$ cat src/rtl/dc_cmd_seq.sv
// Command sequencer in front of the D13 PIO bus interface: buffers host register
// requests, issues them one at a time, and injects an interrupt-register read on INT1.
module dc_cmd_seq #(
  parameter int         DEPTH    = 4,
  parameter int         TIMEOUT  = 255,
  parameter logic [7:0] INT_ADDR = 8'hC0,
  parameter int         GAP      = 2
) (
  input  logic        I_CLK,
  input  logic        I_RST,
  input  logic        I_REQ_VALID,
  output logic        O_REQ_READY,
  input  logic        I_REQ_READ,
  input  logic [7:0]  I_REQ_ADDR,
  input  logic [1:0]  I_REQ_WORDS,
  input  logic [31:0] I_REQ_WDATA,
  output logic        O_RSP_VALID,
  output logic [31:0] O_RSP_DATA,
  output logic        O_RSP_ERR,
  output logic        O_INT_VALID,
  output logic [31:0] O_INT_STATUS,
  input  logic        I_DC_INT1,
  output logic        O_START,
  output logic        O_READ,
  output logic        O_WRITE,
  output logic [7:0]  O_REG_ADDR,
  output logic [5:0]  O_REG_WORDS,
  output logic [31:0] O_REG_WDATA,
  input  logic [31:0] I_REG_RDATA,
  input  logic        I_DONE
);
  localparam int AW = (DEPTH > 1) ? $clog2(DEPTH) : 1;
  localparam int TW = $clog2(TIMEOUT + 2);
  localparam int GW = $clog2(GAP + 2);

  typedef enum logic [2:0] {S_IDLE, S_ISSUE, S_WAIT, S_RESP, S_GAP} state_t;

  typedef struct packed {
    logic        read;
    logic [7:0]  addr;
    logic [1:0]  words;
    logic [31:0] wdata;
  } req_t;

  state_t        state_reg, state_next;
  req_t          mem [DEPTH];
  req_t          head_req;
  logic [AW-1:0] head_reg, tail_reg;
  logic [AW:0]   count_reg;
  logic          push, pop, take_int;

  logic          int_meta_reg, int_sync_reg, int_prev_reg, int_pend_reg;

  logic          cmd_int_reg, cmd_read_reg, err_reg;
  logic [7:0]    cmd_addr_reg;
  logic [1:0]    cmd_words_reg;
  logic [31:0]   cmd_wdata_reg, rdata_reg;
  logic [TW-1:0] wcnt_reg;
  logic [GW-1:0] gcnt_reg;

  assign O_REQ_READY = (count_reg != (AW+1)'(DEPTH));
  assign push        = I_REQ_VALID & O_REQ_READY;
  assign take_int    = (state_reg == S_IDLE) & int_pend_reg;
  assign pop         = (state_reg == S_IDLE) & ~int_pend_reg & (count_reg != '0);
  assign head_req    = mem[head_reg];

  always_ff @(posedge I_CLK) begin
    if (push) mem[tail_reg] <= {I_REQ_READ, I_REQ_ADDR, I_REQ_WORDS, I_REQ_WDATA};
  end

  always_ff @(posedge I_CLK) begin
    if (I_RST) begin
      head_reg  <= '0;
      tail_reg  <= '0;
      count_reg <= '0;
    end else begin
      if (push) tail_reg <= tail_reg + AW'(1);
      if (pop)  head_reg <= head_reg + AW'(1);
      case ({push, pop})
        2'b10:   count_reg <= count_reg + (AW+1)'(1);
        2'b01:   count_reg <= count_reg - (AW+1)'(1);
        default: ;
      endcase
    end
  end

  // INT1 is asynchronous; only its synchronized rising edge requests a status read.
  always_ff @(posedge I_CLK) begin
    if (I_RST) begin
      int_meta_reg <= 1'b0;
      int_sync_reg <= 1'b0;
      int_prev_reg <= 1'b0;
      int_pend_reg <= 1'b0;
    end else begin
      int_meta_reg <= I_DC_INT1;
      int_sync_reg <= int_meta_reg;
      int_prev_reg <= int_sync_reg;
      int_pend_reg <= (int_pend_reg & ~take_int) | (int_sync_reg & ~int_prev_reg);
    end
  end

  always_ff @(posedge I_CLK) begin
    if (I_RST) state_reg <= S_IDLE;
    else       state_reg <= state_next;
  end

  always_ff @(posedge I_CLK) begin
    if (I_RST) begin
      cmd_int_reg   <= 1'b0;
      cmd_read_reg  <= 1'b0;
      cmd_addr_reg  <= '0;
      cmd_words_reg <= '0;
      cmd_wdata_reg <= '0;
      rdata_reg     <= '0;
      err_reg       <= 1'b0;
      wcnt_reg      <= '0;
      gcnt_reg      <= '0;
    end else begin
      if (take_int) begin
        cmd_int_reg   <= 1'b1;
        cmd_read_reg  <= 1'b1;
        cmd_addr_reg  <= INT_ADDR;
        cmd_words_reg <= 2'd2;
        cmd_wdata_reg <= '0;
      end else if (pop) begin
        cmd_int_reg   <= 1'b0;
        cmd_read_reg  <= head_req.read;
        cmd_addr_reg  <= head_req.addr;
        cmd_words_reg <= (head_req.words == 2'd3) ? 2'd2 : head_req.words;
        cmd_wdata_reg <= head_req.wdata;
      end
      case (state_reg)
        S_ISSUE: begin
          wcnt_reg <= '0;
          err_reg  <= 1'b0;
        end
        S_WAIT: begin
          if (I_DONE)                         rdata_reg <= I_REG_RDATA;
          else if (wcnt_reg == TW'(TIMEOUT))  err_reg   <= 1'b1;
          else                                wcnt_reg  <= wcnt_reg + TW'(1);
        end
        S_RESP:  gcnt_reg <= '0;
        S_GAP:   gcnt_reg <= gcnt_reg + GW'(1);
        default: ;
      endcase
    end
  end

  always_comb begin
    state_next   = state_reg;
    O_START      = 1'b0;
    O_READ       = 1'b0;
    O_WRITE      = 1'b0;
    O_REG_ADDR   = '0;
    O_REG_WORDS  = '0;
    O_REG_WDATA  = '0;
    O_RSP_VALID  = 1'b0;
    O_RSP_DATA   = '0;
    O_RSP_ERR    = 1'b0;
    O_INT_VALID  = 1'b0;
    O_INT_STATUS = '0;
    case (state_reg)
      S_IDLE:  if (take_int | pop) state_next = S_ISSUE;
      S_ISSUE: state_next = S_WAIT;
      S_WAIT:  if (I_DONE || wcnt_reg == TW'(TIMEOUT)) state_next = S_RESP;
      S_RESP:  state_next = (GAP == 0) ? S_IDLE : S_GAP;
      S_GAP:   if (gcnt_reg == GW'(GAP - 1)) state_next = S_IDLE;
      default: state_next = S_IDLE;
    endcase
    if (state_reg == S_ISSUE) O_START = 1'b1;
    if (state_reg == S_ISSUE || state_reg == S_WAIT) begin
      O_READ      = cmd_read_reg;
      O_WRITE     = ~cmd_read_reg;
      O_REG_ADDR  = cmd_addr_reg;
      O_REG_WORDS = {4'd0, cmd_words_reg};
      O_REG_WDATA = cmd_wdata_reg;
    end
    // Interrupt reads report on the status port only; a timed-out one is dropped silently.
    if (state_reg == S_RESP) begin
      if (cmd_int_reg) begin
        O_INT_VALID  = ~err_reg;
        O_INT_STATUS = err_reg ? '0 : rdata_reg;
      end else begin
        O_RSP_VALID = 1'b1;
        O_RSP_ERR   = err_reg;
        O_RSP_DATA  = (cmd_read_reg & ~err_reg) ? rdata_reg : '0;
      end
    end
  end
endmodule

$ cat config.mk
export PLATFORM = asap7
export DESIGN_NAME = dc_cmd_seq
export DESIGN_NICKNAME = d
export VERILOG_FILES = /design/src/rtl/dc_cmd_seq.sv
export SDC_FILE = /design/constraint.sdc
export NUM_CORES = 1
export LEC_CHECK = 0
export BUFFER_PORTS_ARGS = -buffer_cell BUFx2_ASAP7_75t_R
export CAP_MARGIN = 30
export CORE_ASPECT_RATIO = 1.5
export CORE_UTILIZATION = 58
export CORNER = WC
export DETAILED_ROUTE_END_ITERATION = 7
export GPL_ROUTABILITY_DRIVEN = 0
export PLACE_DENSITY = 0.81
export SLEW_MARGIN = 20
export SYNTH_ARGS = -nofsm -noshare
export SYNTH_HDL_FRONTEND = slang
export SYNTH_SLANG_ARGS = --single-unit
$ cat constraint.sdc
# times in ps, capacitances in fF
create_clock -name I_CLK -period 500 [get_ports I_CLK]
set_input_delay 100 -clock I_CLK [delete_from_list [all_inputs] [get_ports I_CLK]]
set_output_delay 100 -clock I_CLK [all_outputs]
set_load 0.5 [all_outputs]
* Word level (Yosys, flattened, before mapping) *
Memory sizes are Yosys's and may differ from the RTL's. A register that Yosys moved wholly into a read port is not among the register bits.
Cells that the tools add are included.

cells by class
  bitwise logic cells = 14
  mux-type cells = 43
  eq/ne operators = 16
  add/sub/neg operators = 6
  reductions and logical operators = 13

operators by type and width
  cell                                                              number
  32-bit two-way mux                                                7
  8-bit two-way mux                                                 3
  9-bit two-way mux                                                 2
  9-bit case mux with 2 select lines                                1
  1-bit two-way mux                                                 17
  3-bit case mux with 5 select lines                                1
  2-bit two-way mux                                                 6
  2-bit != test (second input constant)                             5
  9-bit by 1-bit adder with 9-bit output (second input constant)    1
  9-bit by 8-bit == test with 1-bit output (second input constant)  1
  3-bit two-way mux                                                 3
  3-bit AND reduction                                               3
  2-bit nonzero test                                                4
  1-bit AND                                                         7
  2-bit by 1-bit adder with 2-bit output (second input constant)    3
  3-bit by 2-bit == test with 1-bit output (second input constant)  2
  3-bit case mux with 2 select lines                                1
  1-bit inverter                                                    5
  2-bit by 1-bit == test with 1-bit output (second input constant)  2
  2-bit == test (second input constant)                             2
  2-bit case mux with 2 select lines                                1
  3-bit by 1-bit adder with 3-bit output (second input constant)    1
  3-bit by 1-bit == test with 1-bit output (second input constant)  1
  3-bit == test (second input constant)                             1
  10 further kinds                                                  12

word-level totals
  memories kept = 1
  output and inout bits = 117
  word-level logic and storage cells = 112
  RAM bits = 172
  flip-flop bits (word level) = 102

memory list
  memory  depth  bits a word  rd ports  clocked after memory_dff  write ports  line  text
  mem     4      43           1         1                         1            46    req_t mem [DEPTH];

* Logic depth before layout (Yosys ltp) *
Gate-level depths: netlist (run 1).

  depth in word-level cells = 6
  depth in mapped cells = 8
  mapped depth without buffers = 5

* Worst setup path after synthesis (run 1) *
Ideal clock, no wire load.

  kind = register to output
  start point = register state_reg[1]
  end point = output port O_RSP_DATA[10]
  arrival = 358.3 ps
  cell stages (with the launch flop) = 8
  path buffers = 2
  slack = 41.7 ps
  cell sequence = DFFHQNx1 > INVx2 > AND3x1 > NAND2x1 > OR3x1 > BUFx2 > BUFx3 > NOR2x1

between the ends
  word-level cells in the longest chain between the ends = 2

ends and longest elaborated chain
  item                                      line  text
  from (decl)                               45    state_t state_reg, state_next;
  from (signal assigned)                    104   else state_reg <= state_next;
  3-bit by 2-bit == test with 1-bit output  179   if (state_reg == S_RESP) begin
  32-bit two-way mux                        179
  to (decl)                                 18    output logic [31:0] O_RSP_DATA,

No other way between the ends.

* Worst setup path in the final report (run 1) *
  start point = register state_reg[1]
  end point = output port O_RSP_DATA[1]

Same word-level chain as after synthesis.

==> run summary, run 1 <==
unrepaired setup endpoints after global routing - true
worst setup path startpoint - state_reg[1]
Total Nets Final - 1,674
buffers added on ports - 192
area of the die - 401.9 sq um
setup violators final - 109
path type of the worst setup path - reg -> out
required time reported for the critical path endpoint - 400 ps
Clk Latency, worst-skew pair - 121 ps
post-synth cell types - 38
total number of vias - 12,130
area of the multi-input gates - 86.26 sq um
Register Area - 80.53 sq um
P per Cell Area - 10,340 nW/um^2
relative area change from synthesis to final layout - 9.678%
minimum setup slack in the final design - -83.50 ps
Post-Route WL - 3481 microns
die boundary height - 24.06 microns
DR WL M3 - 1769 microns
mean cell area of the mapped netlist - 0.1244 sq um
Leak - 2.591 uW
layout cell share with drive strength beyond 1 - 0.3186
Slew HR - 0.3580
post-route antenna net violation count - 0
1st-pass router iterations - 4
status - finished, violations left
count of maximum capacitance violations - 0
worst hold path class - in -> reg
initial cell density of the core - 0.5879
area of the core region - 320.0 sq um
vias in the first global route - 11,470
hold_buf cts - 0
M4 Routed Length - 330 microns
standard-cell rows - 81
critical path endpoint category - output pin
clock slew at the register clock pins of the worst setup and hold paths - 23 ps
Ports - 197
wire length of the first global-routing pass - 5582 microns
Avg Vias per Cell - 6.866
wire length on M2 - 1291 microns
startpoint type of the worst setup path - register
filler cell count in the final layout - 1,634
maximum level of the CTS H-tree - 1
final count of hold timing violations - 0
fraction of the yosys area taken by sequential cells - 0.4277
Design Power - 2135 uW
portion of the clock cycle consumed by the worst path in the final layout - 1.167
maximum resistive drop on vdd - 4056 uV
diode count - 0
pin count of the biggest net entering global routing - 61
Final Max Tran Viols - 0
number of sinks on the clock net - 276
total of warnings raised by yosys - 1
post-DR wirelength/cell - 1.971 microns
number of DRC violations after detailed routing - 0
Synth Instances - 1,513
maximum clock insertion buffer count - 3
Slew @ Worst Pin - 205.5 ps
number of storage elements in the synthesis netlist - 276
residual overflow from global routing - 0
Layout Skew - 11.33 ps
Crit Reg-Reg Startpoint - state_reg[2]
worst path arrival time - 484 ps
Min Clock Period, post-route - 583.5 ps
First DRT Iteration DRCs - 289
buffer cell driving the clock tree root - BUFx8
number of flip-flops in the largest register - 172
post-DP HPWL - 2332 microns
clock tree from TritonCTS - done
critical-path maximum fanout - 8
combined global-route utilization of all metal layers - 0.1024
netlist area before placement - 188.2 sq um
failing checks - setup timing
Die X - 16.71 microns
number of buffers created by CTS - 16
Worst Hold Launch - I_DC_INT1
count of placed standard cells in the final layout, fillers left out - 1,766
post-placement cell count - 1,721
max frequency - 1714 MHz
## area by class of cell
type,count,area share
Tie cell,4,0.0008478
Timing Repair Buffer,249,0.1019
Tap cell,162,0.02289
Multi-Input combinational cell,895,0.4180
Inverter,152,0.03299
Clock inverter,2,0.002261
Sequential cell,276,0.3902
Clock buffer,26,0.03095
## through the flow
stage / utilization / setup TNS (ps) / hold WS [ps] / worst slack (ps) / cell area (sq um)
global placement: 0.6098 / 0 / 74.56 / 26.02 / 195.2
finish: 0.6448 / -7181 / 11.61 / -83.50 / 206.4
global route: 0.6448 / -8893 / 5.965 / -95.01 / 206.4
detailed placement: 0.6098 / 0 / 75.09 / 19.79 / 195.2
floorplan: - / 0 / 71.70 / 41.69 / 188.3
CTS: 0.6425 / -6975 / 10.08 / -73.61 / 205.6
## where the power goes
part	internal (uW)	leakage, uW	switching (uW)
Clock	209	0.141	174
Combinational	421	1.65	340
Sequential	843	0.805	145
Total	1470	2.59	659
## cells in the final DEF, fill, tap and decap left out, types with 4 or more instances in the layout
master / n
AND2x2: 11
AND3x1: 13
AO21x1: 184
AOI21x1: 4
BUFx12f: 5
BUFx16f: 14
BUFx2: 182
BUFx3: 49
BUFx6f: 13
DFFHQNx1: 274
INVx1: 145
INVx2: 5
NAND2x1: 123
NOR2x1: 272
NOR2x2: 20
OA211x2: 159
OA21x2: 15
OAI21x1: 4
OR2x2: 4
OR3x1: 50
OR4x1: 5
TIELOx1: 4
XNOR2x2: 4
## synth_stat cells
cell type | n | area share
AO32x1 | 2 | 0.0012
INVx2 | 3 | 0.00093
OR5x1 | 2 | 0.0012
NOR2x2 | 1 | 0.00077
OR4x2 | 2 | 0.0012
XNOR2x2 | 4 | 0.0034
NAND3x1 | 2 | 0.0017
AO21x1 | 184 | 0.086
BUFx3 | 89 | 0.041
AND5x1 | 1 | 0.00062
NOR3x1 | 2 | 0.0017
BUFx4f | 3 | 0.0019
OA211x2 | 159 | 0.099
AND4x1 | 3 | 0.0016
BUFx12f | 1 | 0.0014
AND3x1 | 15 | 0.0070
TIELOx1 | 1 | 0.00023
INVx1 | 148 | 0.034
INVx5 | 1 | 0.00054
AND2x2 | 11 | 0.0051
NAND2x2 | 2 | 0.0015
XOR2x2 | 1 | 0.00085
AO31x2 | 1 | 0.0012
NOR2x1 | 291 | 0.14
BUFx6f | 6 | 0.0046
OAI21x1 | 4 | 0.0025
AOI21x1 | 4 | 0.0025
AO22x1 | 1 | 0.00070
DFFHQNx1 | 276 | 0.43
AND3x4 | 1 | 0.0011
AOI211x1 | 2 | 0.0019
BUFx2 | 90 | 0.035
OR2x2 | 4 | 0.0019
AND4x2 | 1 | 0.00062
OR3x1 | 51 | 0.024
NAND2x1 | 124 | 0.058
OR4x1 | 5 | 0.0027
OA21x2 | 15 | 0.0081
## worst max-delay path, cell delays in order (launching register included)
cell,delay (ps)
DFFHQNx1,87
INVx2,29
AND3x2,52
NAND2x1,19
OR3x2,78
BUFx6f,48
NOR2x1,18
BUFx2,31
## timing repair
action	in CTS	in global routing
setup buffers	9	3
pin swaps	1	0
gates cloned	5	1
resized for setup	76	11
endpoints found under the setup margin	110	128
## metal layers
layer / part of all wire / GRT usage
M5: 0.026 / 0.02215
M6: 0 / 0
M2: 0.37 / 0.2205
M7: 0 / 0
M3: 0.51 / 0.2240
M4: 0.095 / 0.02942
## worst paths after layout
path / end / slack (ps) / cells after the start
hold / removal: int_meta_reg / 12 / 2
setup / recovery: O_RSP_DATA[1] / -83 / 7
hold reg to reg: int_sync_reg / 74 / 1
setup reg to reg: wcnt_reg[2] / 26 / 8
## cell families after synthesis
group           Yosys count  share of synthesized area
compound gates          372                     0.2022
xor+xnor                  5                   0.004262
buf+inv                 341                     0.1200
flops                   276                     0.4277
other cells               1                  0.0002325
simple gates            518                     0.2455
(Power assumes the default switching activity.)
==> run 2: changes to the inputs <==
--- a/config.mk
+++ b/config.mk
@@ -8,10 +8,12 @@
 export BUFFER_PORTS_ARGS = -buffer_cell BUFx2_ASAP7_75t_R
 export CAP_MARGIN = 30
 export CORE_ASPECT_RATIO = 1.5
+export CORE_MARGIN = 2
 export CORE_UTILIZATION = 58
 export CORNER = WC
 export DETAILED_ROUTE_END_ITERATION = 7
 export GPL_ROUTABILITY_DRIVEN = 0
+export MAX_ROUTING_LAYER = M5
 export PLACE_DENSITY = 0.81
 export SLEW_MARGIN = 20
 export SYNTH_ARGS = -nofsm -noshare
==> run 2 against run 1 <==
  * The flow still finishes with violations (setup timing)
  * Sequential share of layout area increased by 0.44 points
  * Register-to-register slack got worse by 20 ps
  * Final area decreased by 1.1%
  * Critical path depth decreased by 1
  * Non-clock buffer count increased by 4
  * Critical path type unchanged
  * Critical endpoint is now O_RSP_DATA[6]
  * Largest cell class unchanged
  * Highest routed layer unchanged
==> run summary, run 2 (same netlist as run 1, synthesis figures left out) <==
final count of hold timing violations - 0
First DRT Iteration DRCs - 262
Final Max Tran Viols - 0
wire length of the first global-routing pass - 5657 microns
buffers added on ports - 192
setup violators final - 109
worst setup path startpoint - state_reg[2]
crit-path cells - AND3x2, NAND2x1, OR3x2, BUFx10, NOR2x1, BUFx2
Clk Latency, worst-skew pair - 119 ps
critical-path maximum fanout - 8
clock tree from TritonCTS - done
critical path's top delay family - simple AND/OR/NAND/NOR gates
vias in the first global route - 11,400
number of sinks on the clock net - 276
critical path endpoint category - output pin
minimum setup slack in the final design - -81.86 ps
count of maximum capacitance violations - 0
post-DP HPWL - 2557 microns
relative area change from synthesis to final layout - 8.454%
required time reported for the critical path endpoint - 400 ps
Slew HR - 0.3136
leading cell types in the layout, fill and taps excluded - NOR2x1, DFFHQNx1, BUFx2, AO21x1, OA211x2
initial cell density of the core - 0.5879
layout cell share with drive strength beyond 1 - 0.3120
die boundary height - 26.06 microns
area of the core region - 320.0 sq um
Slew @ Worst Pin - 219.7 ps
residual overflow from global routing - 0
post-DR wirelength/cell - 2.061 microns
total number of vias - 12,170
Total Nets Final - 1,677
Worst Path Buf+Inv - 2
pin count of the biggest net entering global routing - 51
Leak - 2.526 uW
maximum clock insertion buffer count - 3
path type of the worst setup path - reg -> out
worst hold path class - in -> reg
cell with the biggest individual delay on the critical path - DFFHQNx1
Crit Reg-Reg Startpoint - state_reg[2]
maximum resistive drop on vdd - 3363 uV
combined global-route utilization of all metal layers - 0.1119
maximum level of the CTS H-tree - 1
P per Cell Area - 10,270 nW/um^2
Post-Route WL - 3644 microns
standard-cell rows - 81
hold_buf cts - 0
post-route antenna net violation count - 0
1st-pass router iterations - 4
clock slew at the register clock pins of the worst setup and hold paths - 25 ps
Die X - 18.71 microns
startpoint type of the worst setup path - register
Worst Hold Launch - I_DC_INT1
final-layout setup total negative slack - -7693 ps
most common cell after layout, fill and taps aside - NOR2x1
unrepaired setup endpoints after global routing - true
number of buffers created by CTS - 15
failing checks - setup timing
Avg Vias per Cell - 6.881
worst path arrival time - 482 ps
area of the die - 487.5 sq um
diode count - 0
Min Clock Period, post-route - 581.9 ps
delay contributed by the slowest stage of the critical path - 110 ps
status - finished, violations left
number of DRC violations after detailed routing - 0
max frequency - 1719 MHz
Util after Layout - 0.6376
buffer cell driving the clock tree root - BUFx8
Layout Skew - 11.09 ps
number of flip-flops in the largest register - 172
Ports - 197
portion of the clock cycle consumed by the worst path in the final layout - 1.164
run 2: cell count changes in the layout (fill, tap and decap cells not counted), sizes merged:
| cell | change |
|---|---|
| BUF | +1 |
| CKINVDC | -1 |
| INV | +2 |
run 2: worst reg2reg max path: stages, from the launching register on:
cell and delay [ps]:
DFFHQNx1 110, BUFx3 45, BUFx2 34, AND3x4 48, AND3x1 90, BUFx4f 81, OA211x2 64
run 2: final timing paths:
check                       to  slack [ps]  cells after the start
max              O_RSP_DATA[6]         -82                      6
min reg2reg       int_sync_reg          73                      1
max reg2reg  cmd_wdata_reg[22]           5                      6
min               int_meta_reg           9                      2
run 2: per-stage QoR:
step / area [sq um] / setup WS [ps] / cells / hold slack [ps] / power [uW]
6_report: 204.1 / -81.86 / 1768 / 8.661 / 2096
5_1_grt: 204.1 / -96.25 / 1768 / 2.930 / 2172
4_1_cts: 202.2 / -78.82 / 1759 / 4.451 / 2086
3_5_place_dp: 195.6 / 20.64 / 1726 / 72.64 / 1744
3_3_place_gp: 195.6 / 27.37 / 1726 / 73.59 / 1734
2_1_floorplan: 188.3 / 41.69 / 1516 / 71.70 / 1703
run 2: final cells by class:
class | instances | area [sq um]
timing repair buffer | 253 | 20.54
tie | 4 | 0.1750
inverter | 152 | 6.780
sequential | 276 | 80.53
tap | 162 | 4.724
multi-input combinational | 895 | 85.61
clock buffer | 23 | 5.409
fill | 1636 | 116.0
clock inverter | 3 | 0.2916
run 2: timing repair:
action | 4_1_cts | 5_1_grt
endpoints found under the setup margin | 110 | 126
gates resized for setup | 12 | 41
pin swaps | 1 | 2
setup buffers | 7 | 7
cloned | 0 | 3
run 2: routing by layer:
| metal | wire (microns) | share of wire | GRT usage |
|---|---|---|---|
| M7 | 0 | 0 | - |
| M6 | 0 | 0 | - |
| M5 | 125 | 0.034 | 0.02342 |
| M4 | 378 | 0.10 | 0.02643 |
| M3 | 1665 | 0.46 | 0.1673 |
| M2 | 1475 | 0.40 | 0.2028 |
run 2: report_power, final:
| part | internal, uW | switching [uW] |
|---|---|---|
| registers | 842 | 143 |
| logic | 422 | 341 |
| clock network | 176 | 168 |
==> run 3: changes to the inputs <==
--- a/config.mk
+++ b/config.mk
@@ -5,7 +5,7 @@
 export SDC_FILE = /design/constraint.sdc
 export NUM_CORES = 1
 export LEC_CHECK = 0
-export BUFFER_PORTS_ARGS = -buffer_cell BUFx2_ASAP7_75t_R
+export BUFFER_PORTS_ARGS = -buffer_cell BUFx4_ASAP7_75t_R
 export CAP_MARGIN = 30
 export CORE_ASPECT_RATIO = 1.5
 export CORE_MARGIN = 2
==> run 3 against run 2 <==
  * Fmax down 1.3%
  * Utilization is 3.5 points higher
  * Sequential power hardly changed
  * The flow still finishes with violations (setup timing)
  * Critical path type unchanged
  * Die area did not move
==> run summary, run 3 (same netlist as run 1, synthesis figures left out) <==
number of buffers created by CTS - 15
Worst Hold Launch - I_DC_INT1
initial cell density of the core - 0.5879
area of the die - 487.5 sq um
post-DR wirelength/cell - 2.178 microns
Leak - 2.958 uW
Post-Route WL - 3862 microns
depth of the worst register-to-register path - 7
required time reported for the critical path endpoint - 400 ps
cell with the biggest individual delay on the critical path - DFFHQNx1
minimum setup slack in the final design - -89.35 ps
startpoint type of the worst setup path - register
most used cell along the critical path - BUFx6f
count of placed standard cells in the final layout, fillers left out - 1,773
reg-to-reg slack, setup - 13 ps
path type of the worst setup path - reg -> out
total number of vias - 12,320
area of the core region - 320.0 sq um
First DRT Iteration DRCs - 284
residual overflow from global routing - 0
1st-pass router iterations - 4
unrepaired setup endpoints after global routing - true
Clk Latency, worst-skew pair - 117 ps
post-placement cell count - 1,723
Post-Place Cell Area - 201.1 sq um
critical path endpoint category - output pin
worst slack, placed - 7.321 ps
WHS Endpoint - int_meta_reg
number of DRC violations after detailed routing - 0
failing checks - setup timing
post-route antenna net violation count - 0
Slew @ Worst Pin - 164.7 ps
combined global-route utilization of all metal layers - 0.1211
wire length on M2 - 1475 microns
critical path's top delay family - buffers and inverters
hold_buf cts - 0
Total Nets Final - 1,683
wire length of the first global-routing pass - 5975 microns
final-layout setup total negative slack - -7881 ps
P per Cell Area - 10,090 nW/um^2
delay contributed by the slowest stage of the critical path - 86 ps
Crit Reg-Reg Startpoint - state_reg[0]
Ports - 197
most common cell after layout, fill and taps aside - DFFHQNx1
critical-path maximum fanout - 6
Avg Vias per Cell - 6.950
diode count - 0
Die X - 18.71 microns
clock tree from TritonCTS - done
Final Max Tran Viols - 0
Worst Path Buf+Inv - 6
worst path arrival time - 489 ps
max frequency - 1697 MHz
worst hold path class - in -> reg
clock slew at the register clock pins of the worst setup and hold paths - 24 ps
die boundary height - 26.06 microns
number of sinks on the clock net - 276
leading cell types in the layout, fill and taps excluded - DFFHQNx1, NOR2x1, AO21x1, OA211x2, INVx1
vias in the first global route - 11,390
maximum clock insertion buffer count - 3
relative area change from synthesis to final layout - 14.48%
standard-cell rows - 81
portion of the clock cycle consumed by the worst path in the final layout - 1.179
number of flip-flops in the largest register - 172
layout cell share with drive strength beyond 1 - 0.3371
status - finished, violations left
DR WL M3 - 1873 microns
count of maximum capacitance violations - 0
maximum resistive drop on vdd - 3789 uV
reg-to-reg critical path endpoint - cmd_wdata_reg[23]
post-route cell area - 215.4 sq um
number of stages on the worst hold path - 2
post-DP HPWL - 2597 microns
final count of hold timing violations - 0
buffers added on ports - 192
pin count of the biggest net entering global routing - 61
M4 Routed Length - 398 microns
Slew HR - 0.4854
Min Clock Period, post-route - 589.3 ps
Layout Skew - 11.02 ps
crit-path cells - BUFx6f, INVx5, OR3x1, INVx2, NOR2x2, BUFx6f, BUFx12f, NOR2x2, BUFx6f
buffer cell driving the clock tree root - BUFx8
setup violators final - 110
top layer in use - M5
maximum level of the CTS H-tree - 1
## run 3: how the worst max path moves through the flow
| stage | startpoint | to | slack (ps) | cells past startpoint |
|---|---|---|---|---|
| floorplan | state_reg[1] | O_RSP_DATA[10] | 42 | 7 |
| global placement | state_reg[2] | O_REG_WDATA[12] | 17 | 7 |
| detailed placement | state_reg[2] | O_REG_WDATA[13] | 7 | 7 |
| CTS | state_reg[2] | O_REG_WDATA[13] | -86 | 9 |
| global route | state_reg[2] | O_REG_WDATA[11] | -106 | 9 |
| finish | state_reg[2] | O_REG_WDATA[11] | -89 | 9 |
## run 3: final cells by class
type,count,area [sq um]
fill,1587,104.6
multi-input combinational,896,87.96
sequential,276,80.53
timing repair buffer,258,29.50
inverter,152,6.794
clock buffer,21,5.161
tap,162,4.724
clock inverter,4,0.5686
tie,4,0.1750
## run 3: per-layer routing
layer  up-vias  global-route usage
M1        5021                   -
M2        6597              0.2084
M3         631              0.1943
M4          73             0.02715
M5           0             0.02105
M6           0                   -
M7           -                   -
## run 3: through the flow
step	total power, uW	utilization	hold slack, ps
after floorplan	1703	-	71.70
after global placement	1759	0.6284	73.45
after detailed placement	1770	0.6284	72.73
after CTS	2175	0.6709	19.73
after global routing	2248	0.6730	17.18
final	2174	0.6730	24.20
## run 3: power by group
| part | internal (uW) | leakage (uW) | total, uW | switching (uW) |
|---|---|---|---|---|
| Combinational | 467 | 2.04 | 832 | 364 |
| Sequential | 842 | 0.805 | 1000 | 159 |
| Clock | 170 | 0.116 | 340 | 169 |
| Total | 1480 | 2.96 | 2170 | 691 |
## run 3: repair_timing
item | CTS | global route
pin swaps | 5 | 2
cloned | 8 | 0
setup buffers | 15 | 5
endpoints found under the hold margin | 0 | 0
resized for setup | 171 | 17
endpoints found under the setup margin | 110 | 119
